This run uses the IHP SG13G2 PDK with a modified .lib file. The gates' delay, capacitance and power values were changed, so the results differ from those of the original IHP SG13G2. The other PDK files (.lef, .gds, wire RC) are unchanged.

`src/rtl/keypad_entry.sv`:
```
// Keypad scanner: column sweep, sweep classification, press/release debounce,
// and four-digit operand assembly with a valid/ack handoff.
module keypad_entry #(
  parameter int unsigned SCAN_DIV       = 1000,
  parameter int unsigned DEBOUNCE_SCANS = 4
) (
  input  logic        clock,
  input  logic        reset,
  input  logic [3:0]  row_in,
  output logic [3:0]  col_out,
  input  logic        clear,
  input  logic        word_ack,
  output logic [15:0] word_out,
  output logic        word_valid,
  output logic [2:0]  digit_count,
  output logic        key_strobe,
  output logic [3:0]  key_code
);

  localparam int unsigned DIV_W = (SCAN_DIV > 1) ? $clog2(SCAN_DIV) : 1;
  localparam int unsigned DB_W  = $clog2(DEBOUNCE_SCANS + 1);

  typedef enum logic [1:0] {ST_IDLE, ST_PRESS_DB, ST_HELD, ST_RELEASE_DB} state_t;
  typedef enum logic [1:0] {SW_NONE, SW_KEY, SW_MULTI} sweep_t;

  logic [DIV_W-1:0] div_q;
  logic [1:0]       col_idx;
  logic [1:0]       next_idx_c;
  logic             slot_end_c;

  logic [3:0]       low_c;
  logic [2:0]       pop_c;
  logic [1:0]       row_sel_c;
  logic [2:0]       acc_raw_c;
  logic [1:0]       acc_sat_c;
  logic [3:0]       acc_code_nxt_c;

  logic [1:0]       acc_cnt;
  logic [3:0]       acc_code;
  logic             sweep_done;
  sweep_t           sweep_kind;
  logic [3:0]       sweep_code;

  state_t           state_q, state_d;
  logic [DB_W-1:0]  db_cnt_q, db_cnt_d, db_inc_c;
  logic [3:0]       code_q, code_d;
  logic             accept_c;

  assign slot_end_c = (div_q == DIV_W'(SCAN_DIV - 1));
  assign next_idx_c = col_idx + 2'd1;

  // Column divider and one-hot-low column drive
  always_ff @(posedge clock or negedge reset) begin
    if (!reset) begin
      div_q   <= '0;
      col_idx <= 2'd0;
      col_out <= 4'b1110;
    end else if (slot_end_c) begin
      div_q   <= '0;
      col_idx <= next_idx_c;
      col_out <= ~(4'b0001 << next_idx_c);
    end else begin
      div_q   <= div_q + DIV_W'(1);
    end
  end

  // Low-row count and row index for the column currently driven
  always_comb begin
    low_c     = ~row_in;
    pop_c     = 3'(low_c[0]) + 3'(low_c[1]) + 3'(low_c[2]) + 3'(low_c[3]);
    row_sel_c = 2'd0;
    for (int r = 3; r >= 0; r--) begin
      if (low_c[r]) row_sel_c = 2'(r);
    end
    acc_raw_c      = 3'(acc_cnt) + pop_c;
    acc_sat_c      = (acc_raw_c >= 3'd2) ? 2'd2 : acc_raw_c[1:0];
    acc_code_nxt_c = acc_code;
    if (acc_cnt == 2'd0 && pop_c == 3'd1) acc_code_nxt_c = {row_sel_c, col_idx};
  end

  // Accumulate low rows over a sweep; publish the classification after column 3
  always_ff @(posedge clock or negedge reset) begin
    if (!reset) begin
      acc_cnt    <= 2'd0;
      acc_code   <= 4'd0;
      sweep_done <= 1'b0;
      sweep_kind <= SW_NONE;
      sweep_code <= 4'd0;
    end else begin
      sweep_done <= 1'b0;
      if (slot_end_c) begin
        if (col_idx == 2'd3) begin
          sweep_done <= 1'b1;
          sweep_kind <= (acc_sat_c == 2'd0) ? SW_NONE :
                        (acc_sat_c == 2'd1) ? SW_KEY : SW_MULTI;
          sweep_code <= acc_code_nxt_c;
          acc_cnt    <= 2'd0;
          acc_code   <= 4'd0;
        end else begin
          acc_cnt    <= acc_sat_c;
          acc_code   <= acc_code_nxt_c;
        end
      end
    end
  end

  // Debounce FSM state register
  always_ff @(posedge clock or negedge reset) begin
    if (!reset) begin
      state_q  <= ST_IDLE;
      db_cnt_q <= '0;
      code_q   <= 4'd0;
    end else begin
      state_q  <= state_d;
      db_cnt_q <= db_cnt_d;
      code_q   <= code_d;
    end
  end

  assign db_inc_c = db_cnt_q + DB_W'(1);

  // Debounce FSM next state; a press is accepted once, on entry to HELD
  always_comb begin
    state_d  = state_q;
    db_cnt_d = db_cnt_q;
    code_d   = code_q;
    accept_c = 1'b0;
    if (sweep_done) begin
      case (state_q)
        ST_IDLE: begin
          if (sweep_kind == SW_KEY) begin
            code_d   = sweep_code;
            db_cnt_d = DB_W'(1);
            if (DEBOUNCE_SCANS == 1) begin
              accept_c = 1'b1;
              state_d  = ST_HELD;
            end else begin
              state_d  = ST_PRESS_DB;
            end
          end
        end
        ST_PRESS_DB: begin
          if (sweep_kind == SW_KEY && sweep_code == code_q) begin
            db_cnt_d = db_inc_c;
            if (db_inc_c == DB_W'(DEBOUNCE_SCANS)) begin
              accept_c = 1'b1;
              state_d  = ST_HELD;
            end
          end else if (sweep_kind == SW_KEY) begin
            code_d   = sweep_code;
            db_cnt_d = DB_W'(1);
          end else begin
            db_cnt_d = '0;
            state_d  = ST_IDLE;
          end
        end
        ST_HELD: begin
          if (sweep_kind == SW_NONE) begin
            db_cnt_d = DB_W'(1);
            state_d  = (DEBOUNCE_SCANS == 1) ? ST_IDLE : ST_RELEASE_DB;
          end
        end
        ST_RELEASE_DB: begin
          if (sweep_kind == SW_NONE) begin
            db_cnt_d = db_inc_c;
            if (db_inc_c == DB_W'(DEBOUNCE_SCANS)) begin
              db_cnt_d = '0;
              state_d  = ST_IDLE;
            end
          end else begin
            db_cnt_d = '0;
            state_d  = ST_HELD;
          end
        end
        default: begin
          db_cnt_d = '0;
          state_d  = ST_IDLE;
        end
      endcase
    end
  end

  // Word assembly: clear beats ack beats press; presses while valid are dropped
  always_ff @(posedge clock or negedge reset) begin
    if (!reset) begin
      word_out    <= 16'd0;
      word_valid  <= 1'b0;
      digit_count <= 3'd0;
      key_strobe  <= 1'b0;
      key_code    <= 4'd0;
    end else begin
      key_strobe <= 1'b0;
      if (clear || (word_ack && word_valid)) begin
        word_out    <= 16'd0;
        digit_count <= 3'd0;
        word_valid  <= 1'b0;
      end else if (accept_c && !word_valid) begin
        key_strobe  <= 1'b1;
        key_code    <= sweep_code;
        word_out    <= {word_out[11:0], sweep_code};
        digit_count <= digit_count + 3'd1;
        word_valid  <= (digit_count == 3'd3);
      end
    end
  end

endmodule

```
`config.mk`:
```
export PLATFORM = ihp-sg13g2
export DESIGN_NAME = keypad_entry
export DESIGN_NICKNAME = d
export VERILOG_FILES = /design/src/rtl/keypad_entry.sv
export SDC_FILE = /design/constraint.sdc
export NUM_CORES = 1
export LEC_CHECK = 0
export BUFFER_PORTS_ARGS = -buffer_cell sg13g2_buf_2
export CAP_MARGIN = 0
export CORE_AREA = 18 18 121 174
export CTS_CLUSTER_SIZE = 8
export DETAILED_ROUTE_END_ITERATION = 12
export DIE_AREA = 0 0 139 192
export LIB_FILES = /design/modified/sg13g2_stdcell_typ_1p20V_25C.lib
export PLACE_DENSITY_LB_ADDON = 0.05
export SLEW_MARGIN = 20
export SYNTH_ARGS = -nofsm -noshare
export SYNTH_HDL_FRONTEND = slang
export SYNTH_SLANG_ARGS = --single-unit
```
`constraint.sdc`:
```
create_clock -name clock -period 1.8 [get_ports clock]
set_clock_uncertainty 0.15 [all_clocks]
set_input_delay 0.18 -clock clock [delete_from_list [all_inputs] [get_ports clock]]
set_output_delay 0.18 -clock clock [all_outputs]
set_load 0.05 [all_outputs]
```
`ihp-sg13g2_excerpts/config.mk`:
```
# Some lines of ihp-sg13g2/config.mk
# The design's config.mk overrides what is set with ?=.
export DONT_USE_CELLS += \
sg13g2_lgcp_1 \
sg13g2_sighold \
sg13g2_slgcp_1 \
sg13g2_dfrbp_2
export CORE_MARGIN ?= 17.5
export PLACE_DENSITY ?= 0.65
export MIN_ROUTING_LAYER    ?= Metal2
export MAX_ROUTING_LAYER    ?= Metal5
```
`ihp-sg13g2_excerpts/tech.lef`:
```
# Some lines of ihp-sg13g2/lef/sg13g2_tech.lef
LAYER Metal1
  TYPE ROUTING ;
  DIRECTION HORIZONTAL ;
  PITCH 0.42 ;
  WIDTH 0.16 ;
END Metal1
LAYER Metal2
  TYPE ROUTING ;
  DIRECTION VERTICAL ;
  PITCH 0.48 ;
  WIDTH 0.20 ;
END Metal2
LAYER Metal3
  TYPE ROUTING ;
  DIRECTION HORIZONTAL ;
  PITCH 0.42 ;
  WIDTH 0.20 ;
END Metal3
LAYER Metal4
  TYPE ROUTING ;
  DIRECTION VERTICAL ;
  PITCH 0.48 ;
  WIDTH 0.20 ;
END Metal4
LAYER Metal5
  TYPE ROUTING ;
  DIRECTION HORIZONTAL ;
  PITCH 0.42 ;
  WIDTH 0.20 ;
END Metal5
# Some lines of ihp-sg13g2/lef/sg13g2_stdcell.lef
SITE CoreSite
  CLASS CORE ;
  SIZE 0.48 BY 3.78 ;
END CoreSite
```
`ihp-sg13g2_excerpts/setRC.tcl`:
```
# Some lines of ihp-sg13g2/setRC.tcl
# Resistance in kohm and capacitance in pF, per um of wire. Final timing uses extracted values instead.
set_layer_rc -layer Metal2 -resistance 2.53519E-03 -capacitance 1.69121E-04
set_layer_rc -layer Metal3 -resistance 1.54329E-03 -capacitance 1.82832E-04
set_layer_rc -layer Metal4 -resistance 6.31424E-04 -capacitance 1.66454E-04
set_layer_rc -layer Metal5 -resistance 6.84051E-04 -capacitance 8.57431E-05
set_wire_rc -signal -resistance 2.07259E-03 -capacitance 1.73072E-04
set_wire_rc -clock -resistance 2.48603E-03 -capacitance 1.44812E-04
```
`ihp-sg13g2_excerpts/modified/cells.lib`:
```
/* modified .lib: these are not the original PDK's values */
/* Excerpt of the modified library that the flow read. Cells: for some kinds of gate, the type with
   the most total area after synthesis of the first run. Some cells of the worst setup path after
   synthesis of the first run are included. Delay tables are given for some arcs of that path, cut
   to the rows and columns near its slews and loads. Where several tables fit an arc's edges, the
   slowest sets its delay; tables that set no delay on this path are left out. Further tables are
   examples, with their first few index points only. Other cells, attributes and tables are omitted.
   */
/* /design/modified/sg13g2_stdcell_typ_1p20V_25C.lib (modified) */
library (sg13g2_stdcell_typ_1p20V_25C) {
  delay_model : table_lookup;
  capacitive_load_unit (1,pf);
  leakage_power_unit : "1pW";
  time_unit : "1ns";
  voltage_unit : "1V";
  nom_voltage : 1.2;
  power_lut_template (POWER_7x7ds1) {
    variable_1 : input_transition_time;
    variable_2 : total_output_net_capacitance;
  }
  lu_table_template (TIMING_DELAY_7x7ds1) {
    variable_1 : input_net_transition;
    variable_2 : total_output_net_capacitance;
  }
  power_lut_template (passive_POWER_7x1ds1) {
    variable_1 : input_transition_time;
  }
  cell (sg13g2_a22oi_1) {
    area : 10.8486;
    cell_leakage_power : 208.298;
    pin (Y) {
      direction : "output";
      function : "!((A1*A2)+(B1*B2))";
      timing () {
        related_pin : "B1";
        timing_sense : negative_unate;
        timing_type : combinational;
        when : "(A1 * !A2)";
        cell_rise (TIMING_DELAY_7x7ds1) {
          index_1 ("0.0186, 0.0966, 0.174");
          index_2 ("0.001, 0.0234");
          values ( \
            "0.0758262, 0.251749", \
            "0.116499, 0.299552", \
            "0.144242, 0.345313" \
          );
        }
      }
      internal_power () {
        related_pin : "B2";
        rise_power (POWER_7x7ds1) {
          index_1 ("0.0186, 0.0966, 0.174");
          index_2 ("0.001, 0.0234, 0.039");
          values ( \
            "0.00315501, 0.00345293, 0.00343855", \
            "0.00283214, 0.00317724, 0.0032509", \
            "0.00289604, 0.00315357, 0.00314317" \
          );
        }
      }
    }
    pin (A1) {
      direction : "input";
      capacitance : 0.0036933;
      rise_capacitance : 0.00366588;
      fall_capacitance : 0.00372071;
    }
    pin (A2) {
      direction : "input";
      capacitance : 0.00368387;
      rise_capacitance : 0.003745;
      fall_capacitance : 0.00362275;
    }
    pin (B1) {
      direction : "input";
      capacitance : 0.00361507;
      rise_capacitance : 0.00377831;
      fall_capacitance : 0.00345183;
    }
    pin (B2) {
      direction : "input";
      capacitance : 0.00358831;
      rise_capacitance : 0.00366376;
      fall_capacitance : 0.00351288;
    }
  }
  cell (sg13g2_and2_1) {
    area : 9.072;
    cell_leakage_power : 101.831;
    pin (X) {
      direction : "output";
      function : "(A*B)";
      timing () {
        related_pin : "A";
        timing_sense : positive_unate;
        timing_type : combinational;
        cell_rise (TIMING_DELAY_7x7ds1) {
          index_1 ("0.0186, 0.0966, 0.174");
          index_2 ("0.001, 0.0234");
          values ( \
            "0.0775681, 0.158046", \
            "0.11523, 0.196847", \
            "0.139945, 0.222528" \
          );
        }
      }
    }
    pin (A) {
      direction : "input";
      capacitance : 0.00333075;
      rise_capacitance : 0.00333312;
      fall_capacitance : 0.00332837;
    }
    pin (B) {
      direction : "input";
      capacitance : 0.00332232;
      rise_capacitance : 0.00339224;
      fall_capacitance : 0.00325239;
    }
  }
  cell (sg13g2_buf_8) {
    area : 23.5872;
    cell_leakage_power : 755.032;
    pin (X) {
      direction : "output";
      function : "A";
      timing () {
        related_pin : "A";
        timing_sense : positive_unate;
        timing_type : combinational;
        cell_fall (TIMING_DELAY_7x7ds1) {
          index_1 ("0.0966, 0.174");
          index_2 ("0.001, 0.1872");
          values ( \
            "0.148293, 0.247087", \
            "0.184907, 0.286904" \
          );
        }
      }
    }
    pin (A) {
      direction : "input";
      capacitance : 0.00796618;
      rise_capacitance : 0.00809923;
      fall_capacitance : 0.00783313;
    }
  }
  cell (sg13g2_dfrbpq_1) {
    area : 48.9888;
    cell_leakage_power : 745.353;
    pin (Q) {
      direction : "output";
      function : "IQ";
      timing () {
        related_pin : "CLK";
        timing_sense : non_unate;
        timing_type : rising_edge;
        cell_rise (TIMING_DELAY_7x7ds1) {
          index_1 ("0.0186, 0.0966, 0.174");
          index_2 ("0.001, 0.0234");
          values ( \
            "0.161001, 0.228203", \
            "0.199699, 0.267493", \
            "0.226139, 0.293807" \
          );
        }
      }
    }
    pin (CLK) {
      direction : "input";
      capacitance : 0.00276968;
      rise_capacitance : 0.00296935;
      fall_capacitance : 0.00253673;
      internal_power () {
        rise_power (passive_POWER_7x1ds1) {
          index_1 ("0.0186, 0.0966, 0.174");
          values ( \
            "0.0142504, 0.013752, 0.0137861" \
          );
        }
      }
    }
    pin (D) {
      direction : "input";
      capacitance : 0.00141962;
      rise_capacitance : 0.00140953;
      fall_capacitance : 0.00142972;
    }
    pin (RESET_B) {
      direction : "input";
      capacitance : 0.00508666;
      rise_capacitance : 0.00509659;
      fall_capacitance : 0.00507838;
    }
    ff (IQ,IQN) {
      clear : "RESET_B'";
      clocked_on : "CLK";
      next_state : "D";
    }
  }
  cell (sg13g2_inv_1) {
    area : 5.4432;
    cell_leakage_power : 49.7725;
    pin (Y) {
      direction : "output";
      function : "!(A)";
      timing () {
        related_pin : "A";
        timing_sense : negative_unate;
        timing_type : combinational;
        cell_fall (TIMING_DELAY_7x7ds1) {
          index_1 ("0.0966, 0.174, 0.3294");
          index_2 ("0.001, 0.0234");
          values ( \
            "0.0611137, 0.181489", \
            "0.0776265, 0.233918", \
            "0.0985109, 0.312374" \
          );
        }
      }
    }
    pin (A) {
      direction : "input";
      capacitance : 0.0026954;
      rise_capacitance : 0.00274405;
      fall_capacitance : 0.00264677;
    }
  }
  cell (sg13g2_mux2_1) {
    area : 18.144;
    cell_leakage_power : 362.118;
    pin (X) {
      direction : "output";
      function : "(!S*A0)+(S*A1)";
      timing () {
        related_pin : "A0";
        timing_sense : positive_unate;
        timing_type : combinational;
        cell_rise (TIMING_DELAY_7x7ds1) {
          index_1 ("0.0186, 0.0966");
          index_2 ("0.001, 0.0234, 0.039");
          values ( \
            "0.080873, 0.153164, 0.198604", \
            "0.117227, 0.189858, 0.235397" \
          );
        }
      }
    }
    pin (A0) {
      direction : "input";
      capacitance : 0.0025303;
      rise_capacitance : 0.00256894;
      fall_capacitance : 0.00249165;
    }
    pin (A1) {
      direction : "input";
      capacitance : 0.002625;
      rise_capacitance : 0.00266348;
      fall_capacitance : 0.00258651;
    }
    pin (S) {
      direction : "input";
      capacitance : 0.00459578;
      rise_capacitance : 0.0046379;
      fall_capacitance : 0.00455367;
    }
  }
  cell (sg13g2_nand2_1) {
    area : 7.2576;
    cell_leakage_power : 67.4338;
    pin (Y) {
      direction : "output";
      function : "!(A*B)";
    }
    pin (A) {
      direction : "input";
      capacitance : 0.00291479;
      rise_capacitance : 0.00295692;
      fall_capacitance : 0.00287266;
    }
    pin (B) {
      direction : "input";
      capacitance : 0.0030079;
      rise_capacitance : 0.00312699;
      fall_capacitance : 0.0028888;
    }
  }
  cell (sg13g2_nand3b_1) {
    area : 12.7008;
    pin (Y) {
      direction : "output";
      function : "!(!A_N*B*C)";
      timing () {
        related_pin : "C";
        timing_sense : negative_unate;
        timing_type : combinational;
        cell_fall (TIMING_DELAY_7x7ds1) {
          index_1 ("0.0186, 0.0966, 0.174");
          index_2 ("0.001, 0.0234");
          values ( \
            "0.0650535, 0.212016", \
            "0.0920394, 0.245107", \
            "0.110084, 0.27327" \
          );
        }
      }
    }
    pin (A_N) {
      direction : "input";
      capacitance : 0.00224479;
      rise_capacitance : 0.00227505;
      fall_capacitance : 0.00221452;
    }
    pin (B) {
      direction : "input";
      capacitance : 0.00300282;
      rise_capacitance : 0.00310958;
      fall_capacitance : 0.00289605;
    }
    pin (C) {
      direction : "input";
      capacitance : 0.00301974;
      rise_capacitance : 0.00314226;
      fall_capacitance : 0.00289722;
    }
  }
  cell (sg13g2_nor2_1) {
    area : 7.2576;
    cell_leakage_power : 117.751;
    pin (Y) {
      direction : "output";
      function : "!(A+B)";
    }
    pin (A) {
      direction : "input";
      capacitance : 0.00316231;
      rise_capacitance : 0.00313267;
      fall_capacitance : 0.00319195;
    }
    pin (B) {
      direction : "input";
      capacitance : 0.00303582;
      rise_capacitance : 0.00311248;
      fall_capacitance : 0.00295915;
    }
  }
  cell (sg13g2_nor4_2) {
    area : 21.7728;
    pin (Y) {
      direction : "output";
      function : "!(A+B+C+D)";
      timing () {
        related_pin : "C";
        timing_sense : negative_unate;
        timing_type : combinational;
        cell_rise (TIMING_DELAY_7x7ds1) {
          index_1 ("0.174, 0.3294");
          index_2 ("0.001, 0.0468");
          values ( \
            "0.149431, 0.475285", \
            "0.175454, 0.531389" \
          );
        }
      }
    }
    pin (A) {
      direction : "input";
      capacitance : 0.00598924;
      rise_capacitance : 0.00592004;
      fall_capacitance : 0.00605842;
    }
    pin (B) {
      direction : "input";
      capacitance : 0.00594585;
      rise_capacitance : 0.0059278;
      fall_capacitance : 0.00596388;
    }
    pin (C) {
      direction : "input";
      capacitance : 0.00589894;
      rise_capacitance : 0.00592816;
      fall_capacitance : 0.00586973;
    }
    pin (D) {
      direction : "input";
      capacitance : 0.00575533;
      rise_capacitance : 0.00594743;
      fall_capacitance : 0.00556323;
    }
  }
  cell (sg13g2_o21ai_1) {
    area : 9.072;
    cell_leakage_power : 186.161;
    pin (Y) {
      direction : "output";
      function : "!((A1+A2)*B1)";
      timing () {
        related_pin : "A1";
        timing_sense : negative_unate;
        timing_type : combinational;
        cell_rise (TIMING_DELAY_7x7ds1) {
          index_1 ("0.0186, 0.0966, 0.174");
          index_2 ("0.001, 0.0234, 0.039");
          values ( \
            "0.0688467, 0.230336, 0.340914", \
            "0.0982087, 0.263713, 0.374582", \
            "0.117301, 0.292278, 0.403553" \
          );
        }
      }
      internal_power () {
        related_pin : "B1";
        rise_power (POWER_7x7ds1) {
          index_1 ("0.0186, 0.0966, 0.174");
          index_2 ("0.001, 0.0234, 0.039");
          values ( \
            "0.00158805, 0.00206962, 0.00206247", \
            "0.00144423, 0.0018483, 0.00188484", \
            "0.00158327, 0.00171265, 0.00184052" \
          );
        }
      }
    }
    pin (A1) {
      direction : "input";
      capacitance : 0.00404586;
      rise_capacitance : 0.00415702;
      fall_capacitance : 0.0039347;
    }
    pin (A2) {
      direction : "input";
      capacitance : 0.00400872;
      rise_capacitance : 0.00423305;
      fall_capacitance : 0.00378439;
    }
    pin (B1) {
      direction : "input";
      capacitance : 0.00385156;
      rise_capacitance : 0.00395954;
      fall_capacitance : 0.00374357;
    }
  }
  cell (sg13g2_or4_1) {
    area : 14.5152;
    cell_leakage_power : 153.895;
    pin (X) {
      direction : "output";
      function : "(A+B+C+D)";
      timing () {
        related_pin : "A";
        timing_sense : positive_unate;
        timing_type : combinational;
        cell_rise (TIMING_DELAY_7x7ds1) {
          index_1 ("0.0186, 0.0966");
          index_2 ("0.001, 0.0234, 0.039");
          values ( \
            "0.072954, 0.148166, 0.195886", \
            "0.11948, 0.194527, 0.242263" \
          );
        }
      }
    }
    pin (A) {
      direction : "input";
      capacitance : 0.00326069;
      rise_capacitance : 0.00327729;
      fall_capacitance : 0.0032441;
    }
    pin (B) {
      direction : "input";
      capacitance : 0.00314641;
      rise_capacitance : 0.00319064;
      fall_capacitance : 0.0031022;
    }
    pin (C) {
      direction : "input";
      capacitance : 0.00310513;
      rise_capacitance : 0.00316937;
      fall_capacitance : 0.00304091;
    }
    pin (D) {
      direction : "input";
      capacitance : 0.00300169;
      rise_capacitance : 0.00313308;
      fall_capacitance : 0.00287029;
    }
  }
  cell (sg13g2_xnor2_1) {
    area : 14.5152;
    cell_leakage_power : 218.139;
    pin (Y) {
      direction : "output";
      function : "!(A^B)";
      timing () {
        related_pin : "A";
        timing_sense : non_unate;
        timing_type : combinational;
        cell_rise (TIMING_DELAY_7x7ds1) {
          index_1 ("0.0186, 0.0966, 0.174");
          index_2 ("0.001, 0.0234");
          values ( \
            "0.0489565, 0.167773", \
            "0.073744, 0.196725", \
            "0.0891425, 0.22173" \
          );
        }
      }
    }
    pin (A) {
      direction : "input";
      capacitance : 0.00657749;
      rise_capacitance : 0.00661633;
      fall_capacitance : 0.00653866;
    }
    pin (B) {
      direction : "input";
      capacitance : 0.00595332;
      rise_capacitance : 0.00597824;
      fall_capacitance : 0.0059284;
    }
  }
}
```
(results with the modified .lib)
# Word level (Yosys, flattened, before mapping)
# Cells that the tools add are included.
# W data, S select, Z words.
# op_classes
n_addsub	8
n_lt_le_gt_ge	1
eq_ne	17
shift	1
n_mux	43
bitwise	3
reduce_logical	17
# ops
op	n
$mux W16	2
$mux W2	15
$mux W3	7
$mux W4	4
$pmux W3 S4	1
$mux W1	11
$add A10 B1 Y10 const B	1
$eq A10 B10 Y1 const B	1
$mux W10	1
$ne A3 B3 Y1 const B	3
$logic_not A2 Y1	4
$not A4 Y4	2
$pmux W2 S4	1
$pmux W4 S2	1
$add A3 B1 Y3 const B	2
$eq A2 B1 Y1 const B	3
$eq A2 B2 Y1 const B	3
$ne A2 B2 Y1 const B	3
$reduce_and A3 Y1	2
$reduce_and A6 Y1	1
$eq A4 B4 Y1	1
$logic_and A1 B1 Y1	4
$reduce_and A2 Y1	2
$reduce_bool A2 Y1	2
other kinds (13)	13
# word_totals
regBits	63
in_bits	8
out_inout_bits	29
wordCells	106

# Depth between registers and ports, before layout
# Gate-level depths: netlist of the first run.
# logic_depth
depth_word	10
mapped_depth	6
mapped_depth_nobuf	5

# Worst setup path before layout of the first run
# OpenSTA, ideal clock, no wires.
# synth_path
path_type	register to register
start	reg db_cnt_q[0]
end	reg word_out[10]
setup_ns	0.130
t_arrival_ns	1.268
t_required_ns	1.520
path_slack_ns	0.252
path_stages_with_launch	7
n_path_buf	1
synth_period_minus_slack_ns	1.548
path_cell_list	dfrbpq_1 > nand3b_1 > nor4_2 > a21oi_2 > buf_8 > a22oi_1 > inv_1
# synth_between
elab_chain_len	8
# synth_rtl
item	line	rtl
start: declaration	45	logic [DB_W-1:0] db_cnt_q, db_cnt_d, db_inc_c;
start signal: assignment	115	db_cnt_q <= db_cnt_d;
$add A3 B1 Y3	120	assign db_inc_c = db_cnt_q + DB_W'(1);
$eq A3 B3 Y1	145	if (db_inc_c == DB_W'(DEBOUNCE_SCANS)) begin
$mux W1	145	
$mux W1	143	if (sweep_kind == SW_KEY && sweep_code == code_q) begin
$mux W1	129	case (state_q)
$mux W1	128	if (sweep_done) begin
$logic_and A1 B1 Y1	197	end else if (accept_c && !word_valid) begin
$reduce_bool A2 Y1 (no line)	n/a	
end signal: assignment	200	word_out <= {word_out[11:0], sweep_code};
end: declaration	13	output logic [15:0] word_out,
# No other way between the ends.
# A chain may end at the register's enable or synchronous reset.

# Worst setup path after layout of the first run
# layout_path
start	reg state_q[0]
end	reg word_out[4]
# layout_between
elab_chain_len	5
# layout_rtl
item	line	rtl
start: declaration	44	state_t state_q, state_d;
start signal: assignment	114	state_q <= state_d;
$eq A2 B1 Y1	129	
$mux W1	129	
$mux W1	128	
$logic_and A1 B1 Y1	197	
$reduce_bool A2 Y1 (no line)	n/a	
# No other way between the ends.

# The excerpt's cells in the synthesized netlist of the first run
# synth_cells_by_type
cell_type	n	total_area_um2
dfrbpq_1	63	3086.3
o21ai_1	22	199.6
a22oi_1	17	184.4
inv_1	32	174.2
xnor2_1	12	174.2
nand2_1	21	152.4
mux2_1	6	108.9
nor2_1	15	108.9
nand3b_1	6	76.2
buf_8	3	70.8
and2_1	6	54.4
nor4_2	2	43.5
or4_1	3	43.5
types not in the excerpt (16)	86	881.8
all cells	294	5359.1

# Cell delays on the worst setup path before layout of the first run
# OpenSTA, ideal clock, no wires.
# synth_path_start
path_type	register to register
launch_clock_arrival_ns	0.0000
# synth_path_arcs
cell_type	pins	edges	input_slew_ns	fanout	output_load_pF	arc_delay_ns	t_out_ns
dfrbpq_1	CLK -> Q	rise -> rise	0.0000	4	0.0134	0.1888	0.1888
nand3b_1	C -> Y	rise -> fall	0.0666	5	0.0188	0.2012	0.3901
nor4_2	C -> Y	fall -> rise	0.1938	4	0.0170	0.2679	0.6580
a21oi_2	A2 -> Y	rise -> fall	0.2453	7	0.0285	0.2375	0.8955
buf_8	A -> X	fall -> fall	0.1660	10	0.0345	0.1994	1.0950
a22oi_1	B1 -> Y	fall -> rise	0.0504	1	0.0027	0.1063	1.2013
inv_1	A -> Y	rise -> fall	0.1109	1	0.0014	0.0666	1.2678
# synth_capture
t_arrival_ns	1.2678
t_required_ns	1.5200
path_slack_ns	0.2521

(results with the modified .lib)
==> reports/summary.json, run 1 <==
{
  "run_status": "finished with violations",
  "violations_in_the_final_reports": "fanout limit",
  "wire_per_inst_um": 24.68,
  "drv_slew": 0,
  "die-width_um": 139,
  "totalNegativeSetupSlack_ps": 0,
  "layout.cells.non_filler": 368,
  "drc": 0,
  "fin_crit_ps": 1668,
  "clk_latency_ps": 450,
  "largest_buffer_count_on_any_clock_path": 2,
  "globalRouteTotalUtil_pct": 5.206,
  "globalRoute.totalOverflow": 0,
  "cp-end-kind": "register",
  "initialDrtViolationCount": 118,
  "cts_made_buffers": 17,
  "power-per-cell-area_nw_per_um2": 655.9,
  "cpMaxStageDelayCell": "sg13g2_and4_1",
  "filler_cell_count": 987,
  "port_buffers": 36,
  "crit_path_start_kind": "register",
  "postRouteWirelength_um": 9084,
  "floorplan.initialDensity_pct": 33.67,
  "seq_area_frac_synth_pct": 57.59,
  "max_clock_freq_mhz": 599.7,
  "cts_setup_buffers": 0,
  "total_power_mw": 4.340,
  "clock-sinks": 63,
  "critical_path_required_ps": 1970,
  "number_of_hold_violations_in_the_final_report": 0,
  "ir_worst_vdd_uv": 4727,
  "placedCellCount": 347,
  "tap_cells": 0,
  "grt_setup_unrepaired": "no",
  "route.antenna.remaining_nets": 0,
  "place_hpwl_um": 6923,
  "yosysWarningCount": 1,
  "post-route-period-util_pct": 92.65,
  "fanout_violations": 1,
  "antenna_found_initial": 0,
  "grt_pass1_vias": 2345,
  "dr_total_vias": 2171,
  "transition_time_at_the_pin_with_the_least_slew_margin_ps": 422.8,
  "number_of_ports_placed_on_the_die_boundary": 37,
  "crit_family": "simple AND/OR/NAND/NOR gates",
  "detailedRoute.firstPassIterationCount": 4,
  "synth_area_per_cell_um2": 18.23,
  "rows": 41,
  "grt_first_pass_wirelength_um": 14950,
  "critPathMaxFanout": 7,
  "synth.net_count": 302,
  "syn_inst": 294,
  "netlist-cell-type-count": 29,
  "gp_congestion": 0.4713,
  "worstPathCellList": "nor2b_1, and4_1, a21oi_2, buf_2, a22oi_1, inv_1",
  "report.final.setup_viol": 0,
  "total_length_of_routed_metal4_wires_um": 77,
  "slew_headroom_pct": 83.14,
  "clock_transition_at_the_register_clock_pins_on_the_worst_setup_and_hold_paths_after_cts_ps": 50,
  "die_area_um2": 26690,
  "stage_delay_of_the_slowest_cell_on_the_critical_path_ps": 290,
  "core_area_um2": 15920,
  "clockRootBuffer": "sg13g2_buf_8",
  "nets": 377,
  "tritoncts": "built",
  "total_leakage_power_nw": 648.2,
  "layout_common_cells": "63 x sg13g2_dfrbpq_1, 47 x sg13g2_buf_2, 33 x sg13g2_inv_1",
  "detail_route.vias_per_cell": 5.899,
  "cp_buf_inv_count": 2,
  "min-delay-path-class": "primary input to register",
  "drv.max_cap_violation_count": 0,
  "synth-seq-cells": 63,
  "largest_net_degree_at_the_start_of_global_routing": 17,
  "antennaDiodeCount": 0,
  "die_height_um": 192,
  "post_route_metal2_wirelength_um": 5346,
  "area_growth_pct": 23.46,
  "worst-endpoint-arrival_ps": 1840,
  "syn-cell-area_um2": 5360,
  "drive_above_1_share_pct": 18.75,
  "timing.setup.critical_path_class": "register to register",
  "wl_metal3_um": 3660,
  "h-tree-depth": 4,
  "final_common_cell": "sg13g2_dfrbpq_1"
}
==> power by group <==
| part | switching (mW) | internal [mW] | total (mW) |
|---|---|---|---|
| registers | 0.00711 | 2.41 | 2.41 |
| clock network | 0.487 | 1.36 | 1.85 |
| logic | 0.0427 | 0.0335 | 0.0763 |
| total | 0.537 | 3.80 | 4.34 |
==> worst paths after layout <==
| kind | start | end | slack [ps] | cells past startpoint |
|---|---|---|---|---|
| max in group asynchronous | reset | acc_code[1] | 430 | 4 |
| hold / removal | row_in[3] | sweep_code[3] | 110 | 4 |
| setup / recovery | state_q[0] | word_out[4] | 130 | 6 |
| hold reg to reg | div_q[1] | div_q[1] | 150 | 1 |
| min in group asynchronous | reset | div_q[8] | 450 | 2 |
| setup reg to reg | state_q[0] | word_out[4] | 130 | 6 |
==> what timing repair did <==
action	4_1_cts	5_1_grt
endpoints found under the hold margin	10	0
gates resized for setup	0	3
setup endpoints to repair	0	10
hold buffers	3	0
==> cell usage after synthesis <==
library cell / number / share of area, %
sg13g2_a21o_1: 4 / 0.95
sg13g2_a21oi_1: 12 / 2.0
sg13g2_a21oi_2: 1 / 0.27
sg13g2_a221oi_1: 3 / 0.81
sg13g2_a22oi_1: 17 / 3.4
sg13g2_and2_1: 6 / 1.0
sg13g2_and3_1: 3 / 0.71
sg13g2_and4_1: 2 / 0.54
sg13g2_buf_1: 9 / 1.2
sg13g2_buf_8: 3 / 1.3
sg13g2_dfrbpq_1: 63 / 58
sg13g2_inv_1: 32 / 3.3
sg13g2_mux2_1: 6 / 2.0
sg13g2_nand2_1: 21 / 2.8
sg13g2_nand2b_1: 6 / 1.0
sg13g2_nand3_1: 11 / 1.9
sg13g2_nand3b_1: 6 / 1.4
sg13g2_nand4_1: 2 / 0.41
sg13g2_nor2_1: 15 / 2.0
sg13g2_nor2b_1: 11 / 1.9
sg13g2_nor3_1: 6 / 1.0
sg13g2_nor4_1: 2 / 0.41
sg13g2_nor4_2: 2 / 0.81
sg13g2_o21ai_1: 22 / 3.7
sg13g2_or2_1: 4 / 0.68
sg13g2_or3_1: 1 / 0.24
sg13g2_or4_1: 3 / 0.81
sg13g2_xnor2_1: 12 / 3.3
sg13g2_xor2_1: 9 / 2.4
==> layout make-up <==
class / count / area, µm² / area share (%)
clock buffers: 17 / 749.3 / 11.32
clock inverters: 1 / 5.443 / 0.08226
inverters: 32 / 174.2 / 2.632
multi-input cells: 187 / 1963 / 29.67
flip-flops and latches: 63 / 3086 / 46.64
repair buffers: 68 / 638.7 / 9.652
==> state kept, by name, indices dropped and copies added (netlist names) <==
signal	count
acc_cnt	2
acc_code	4
code_q	4
col_idx	2
col_out	4
db_cnt_q	3
digit_count	3
div_q	10
key_code	4
key_strobe	1
state_q	2
sweep_code	4
sweep_done	1
sweep_kind	2
word_out	16
word_valid	1
==> worst min-delay path: stages <==
cell	delay [ps]
sg13g2_buf_2	140
sg13g2_nand3_1	70
sg13g2_a221oi_1	160
sg13g2_o21ai_1	90
==> stage by stage <==
stage	hold WS [ps]	worst slack, ps	cell area [µm²]	utilization [%]
global route	163.8	3.217	6617	41.57
detailed placement	143.9	129.9	5808	36.48
floorplan	90.26	252.1	5360	-
global placement	138.3	155.1	5808	36.48
CTS	104.4	112.3	6612	41.53
finish	110.2	132.4	6617	41.57
==> logic make-up (layout without fill, tap and decap cells) <==
| family | Yosys count | in the layout | synth area share, % |
|---|---|---|---|
| AND/OR/NAND/NOR | 101 | 101 | 17.67 |
| buffers and inverters | 44 | 118 | 5.789 |
| XOR/XNOR | 21 | 21 | 5.688 |
| multiplexers | 6 | 6 | 2.031 |
| flip-flops | 63 | 63 | 57.59 |
| AO/OA/AOI/OAI | 59 | 59 | 11.23 |
==> metal layers <==
metal   vias up  GRT usage, %  share of wire [%]
Metal1     1199             -                  -
Metal2      953         14.53                 59
Metal3       19         7.269                 40
Metal4        0             0               0.85
Metal5        -             0                  0
Power figures use the tool's default switching activity.
==> run 2, diff against run 1 <==
Settings changed: ABC_AREA set to 1, CORE_AREA 18 18 121 174 to 18 18 121 175, DIE_AREA 0 0 139 192 to 0 0 139 193, SETUP_SLACK_MARGIN set to 0.02.
(results with the modified .lib)
==> reports/summary.json, run 2 <==
{
  "switching_power": {"value": 0.5239, "unit": "mW", "change": "-2.4%"},
  "ir_worst_vdd": {"value": 15770, "unit": "µV", "change": "+230%"},
  "layout_common_cells": "100 x sg13g2_nand2_1, 63 x sg13g2_dfrbpq_1, 59 x sg13g2_nand3_1",
  "sw_frac_of_total": {"value": 12.24, "unit": "%", "change": "-0.13 points"},
  "clockRootBuffer": "sg13g2_buf_8",
  "filler_cell_count": {"value": 981, "change": "-0.61%"},
  "power-per-cell-area": {"value": 631.3, "unit": "nW/µm²", "change": "-3.7%"},
  "report.final.setup_viol": {"value": 0, "change": "unchanged"},
  "rows": {"value": 41, "change": "unchanged"},
  "final_common_cell": "sg13g2_nand2_1",
  "synth.net_count": {"value": 353, "change": "+17%"},
  "crit_path_start_kind": "register",
  "power.internal": {"value": 3.755, "unit": "mW", "change": "-1.3%"},
  "yosys-mux-area-fraction": {"value": 0.9990, "unit": "%", "change": "-1.0 points"},
  "drive_above_1_share": {"value": 15.69, "unit": "%", "change": "-3.1 points"},
  "floorplan.initialDensity": {"value": 34.23, "unit": "%", "change": "+0.56 points"},
  "tritoncts": "built",
  "grt_pass1_vias": {"value": 2503, "change": "+6.7%"},
  "total_leakage_power": {"value": 634.1, "unit": "nW", "change": "-2.2%"},
  "syn-cell-area": {"value": 5449, "unit": "µm²", "change": "+1.7%"},
  "proportion_of_power_drawn_by_combinational_gates": {"value": 1.5, "unit": "%", "change": "-0.3 points"},
  "synth_area_per_cell": {"value": 15.79, "unit": "µm²", "change": "-13%"},
  "clk_latency": {"value": 450, "unit": "ps", "change": "about the same"},
  "cts_made_buffers": {"value": 17, "change": "unchanged"},
  "postSynth.topFlopCell": "sg13g2_dfrbpq_1",
  "total_length_of_routed_metal4_wires": {"value": 16, "unit": "µm", "change": "-79%"},
  "detailedRoute.firstPassIterationCount": {"value": 4, "change": "unchanged"},
  "registers.top_by_ff_count": "word_out",
  "power.clock.fraction": {"value": 43.1, "unit": "%", "change": "+0.5 points"},
  "gp_congestion": {"value": 0.4712, "change": "about the same"},
  "die_height": {"value": 193, "unit": "µm", "change": "+0.52%"},
  "post-route-period-util": {"value": 89.11, "unit": "%", "change": "-3.5 points"},
  "syn_inst": {"value": 345, "change": "+17%"},
  "drv_slew": {"value": 0, "change": "unchanged"},
  "transition_time_at_the_pin_with_the_least_slew_margin": {"value": 347.1, "unit": "ps", "change": "-75.65 ps"},
  "post_synth_most_frequent_cells": "100 x sg13g2_nand2_1, 63 x sg13g2_dfrbpq_1, 59 x sg13g2_nand3_1",
  "tap_cells": {"value": 0, "change": "unchanged"},
  "globalRouteTotalUtil": {"value": 5.457, "unit": "%", "change": "+0.25 points"},
  "area_share_of_the_largest_cell_type_after_synthesis": {"value": 56.64, "unit": "%", "change": "-0.95 points"},
  "antennaDiodeCount": {"value": 0, "change": "unchanged"},
  "synthMostInstantiatedCell": "sg13g2_nand2_1",
  "grt_first_pass_wirelength": {"value": 15890, "unit": "µm", "change": "+6.3%"},
  "worst-endpoint-arrival": {"value": 1780, "unit": "ps", "change": "-60 ps"},
  "antenna_found_initial": {"value": 0, "change": "unchanged"},
  "wl_metal3": {"value": 4054, "unit": "µm", "change": "+11%"},
  "post_route_metal2_wirelength": {"value": 5636, "unit": "µm", "change": "+5.4%"},
  "cp-end-kind": "register",
  "drc": {"value": 0, "change": "unchanged"},
  "violations_in_the_final_reports": "fanout limit",
  "multi_input_comb_area": {"value": 2117, "unit": "µm²", "change": "+7.9%"},
  "number_of_hold_violations_in_the_final_report": {"value": 0, "change": "unchanged"},
  "h-tree-depth": {"value": 4, "change": "unchanged"},
  "critPathMaxFanout": {"value": 8, "change": "+1"},
  "detail_route.vias_per_cell": {"value": 5.651, "change": "-4.2%"},
  "grt_setup_unrepaired": "no",
  "globalRoute.totalOverflow": {"value": 0, "change": "unchanged"},
  "synth_area_leaders": "sg13g2_dfrbpq_1 57%, sg13g2_nand2_1 13%, sg13g2_nand3_1 9.8%, sg13g2_inv_1 3.0%, sg13g2_nor2_1 2.4%",
  "final-seq-area": {"value": 3086, "unit": "µm²", "change": "unchanged"},
  "netlist-cell-type-count": {"value": 21, "change": "-28%"},
  "clock-sinks": {"value": 63, "change": "unchanged"},
  "critical_path_required": {"value": 1970, "unit": "ps", "change": "about the same"},
  "fin_crit": {"value": 1604, "unit": "ps", "change": "-63.61 ps"},
  "seq_area_frac_synth": {"value": 56.64, "unit": "%", "change": "-0.95 points"},
  "die-width": {"value": 139, "unit": "µm", "change": "unchanged"},
  "synth_simple_gate_area_share": {"value": 31.34, "unit": "%", "change": "+14 points"},
  "run_status": "finished with violations",
  "synth-seq-cells": {"value": 63, "change": "unchanged"},
  "max_clock_freq": {"value": 623.4, "unit": "MHz", "change": "+4.0%"},
  "largest_buffer_count_on_any_clock_path": {"value": 2, "change": "unchanged"},
  "min-delay-path-class": "primary input to register",
  "clock_transition_at_the_register_clock_pins_on_the_worst_setup_and_hold_paths_after_cts": {"value": 40, "unit": "ps", "change": "about the same"},
  "nets": {"value": 436, "change": "+16%"},
  "yosysWarningCount": {"value": 1, "change": "unchanged"},
  "fanout_violations": {"value": 1, "change": "unchanged"},
  "route.antenna.remaining_nets": {"value": 0, "change": "unchanged"},
  "drv.max_cap_violation_count": {"value": 0, "change": "unchanged"},
  "number_of_ports_placed_on_the_die_boundary": {"value": 37, "change": "unchanged"},
  "wire_per_inst": {"value": 22.73, "unit": "µm", "change": "-7.9%"},
  "reg.largest.list": "word_out x16, div_q x10",
  "port_buffers": {"value": 36, "change": "unchanged"},
  "initialDrtViolationCount": {"value": 153, "change": "+30%"},
  "totalNegativeSetupSlack": {"value": 0, "unit": "ps", "change": "unchanged"},
  "die_area": {"value": 26830, "unit": "µm²", "change": "+0.52%"},
  "synth_largest_area_cell": "sg13g2_dfrbpq_1",
  "synth_compound_area_share": {"value": 2.997, "unit": "%", "change": "-8.2 points"},
  "combinational_family_with_the_most_area_after_synthesis": "simple AND/OR/NAND/NOR gates",
  "timing.setup.critical_path_class": "register to register",
  "postRouteWirelength": {"value": 9706, "unit": "µm", "change": "+6.8%"},
  "synth_xor_xnor_area_share": {"value": 3.463, "unit": "%", "change": "-2.2 points"},
  "area_growth_pct": 24.41,
  "largest_register_ffs": {"value": 16, "change": "unchanged"},
  "place_hpwl": {"value": 7475, "unit": "µm", "change": "+8.0%"},
  "post-route-util": {"value": 42.58, "unit": "%", "change": "+1.0 points"},
  "top_layer": "Metal4",
  "slew_headroom": {"value": 86.16, "unit": "%", "change": "+3.0 points"},
  "dr_total_vias": {"value": 2413, "change": "+11%"},
  "power.sequential.fraction": {"value": 55.4, "unit": "%", "change": "-0.2 points"},
  "core_area": {"value": 15920, "unit": "µm²", "change": "unchanged"},
  "largest_net_degree_at_the_start_of_global_routing": {"value": 17, "change": "unchanged"}
}
run 2: cell types whose count changed in the layout (fill, tap and decap cells not counted), sizes merged, moves of 6 or more:
cell | before | now
nand2 | 21 | 100
nand3 | 11 | 59
a22oi | 17 | 0
o21ai | 22 | 13
a21oi | 13 | 5
and2 | 6 | 0
nand3b | 6 | 0
run 2: routing by layer:
| layer | GRT usage, % | vias to the layer above |
|---|---|---|
| Metal1 | - | 1336 |
| Metal2 | 14.85 | 1071 |
| Metal3 | 7.924 | 6 |
| Metal4 | 0 | 0 |
| Metal5 | 0 | - |
run 2: area by class of cell:
class	count	share of cell area, %
Sequential cell	63	45.53
Multi-Input combinational cell	243	31.24
Clock buffer	17	11.05
Timing Repair Buffer	72	9.582
Inverter	31	2.516
Clock inverter	1	0.08030
run 2: power groups by stage:
stage	Clock (mW)	Sequential [mW]	Combinational [mW]
after global routing	1.94	2.37	0.0708
after floorplan	0	2.40	0.0214
after detailed placement	0	2.40	0.0618
final	1.85	2.37	0.0628
after CTS	1.88	2.37	0.0646
after global placement	0	2.40	0.0615
run 2: worst max-delay path: stages (launching register included):
cell             delay [ps]
sg13g2_dfrbpq_1         220
sg13g2_nor2b_2          170
sg13g2_nand3_1          180
sg13g2_nor3_2           170
sg13g2_nand3_1          180
sg13g2_buf_2            240
sg13g2_nand2_1           70
sg13g2_nand2_1           60
sg13g2_nand2_1           40
run 2: logic make-up (layout without fill, tap and decap cells):
| kind of cell | count (synthesis) | count (layout) |
|---|---|---|
| AND/OR/NAND/NOR | 209 | 209 |
| XOR/XNOR | 13 | 13 |
| multiplexers | 3 | 3 |
| AO/OA/AOI/OAI | 18 | 18 |
| flip-flops | 63 | 63 |
| buffers and inverters | 39 | 121 |
run 2: worst paths after layout:
check / slack [ps] / from / end / cells past startpoint
worst max-delay path: 200 / sweep_kind[0] / digit_count[2] / 8
worst min-delay path: 30 / word_ack / word_valid / 6
worst max register to register: 200 / sweep_kind[0] / digit_count[2] / 8
worst min register to register: 140 / div_q[1] / div_q[1] / 1
max in group asynchronous: 550 / reset / acc_code[1] / 4
min in group asynchronous: 460 / reset / word_out[3] / 2
run 2: repair_timing:
| item | in CTS | in global routing |
|---|---|---|
| gates resized for setup | 0 | 4 |
| setup buffers | 0 | 1 |
| setup endpoints to repair | 0 | 27 |
| endpoints found under the hold margin | 3 | 0 |
| hold buffers | 2 | 0 |
run 2: stage by stage:
stage                     hold WS (ps)  instance area (µm²)  setup slack [ps]  total power [mW]  cells
after floorplan                  113.2                 5449             284.7             2.426    345
after global placement           127.1                 5975             146.1             2.464    406
after detailed placement         132.9                 5975             122.2             2.464    406
after CTS                        2.867                 6762             104.4             4.315    426
after global routing             41.02                 6779             28.53             4.378    427
final                            26.18                 6779             196.0             4.279    427
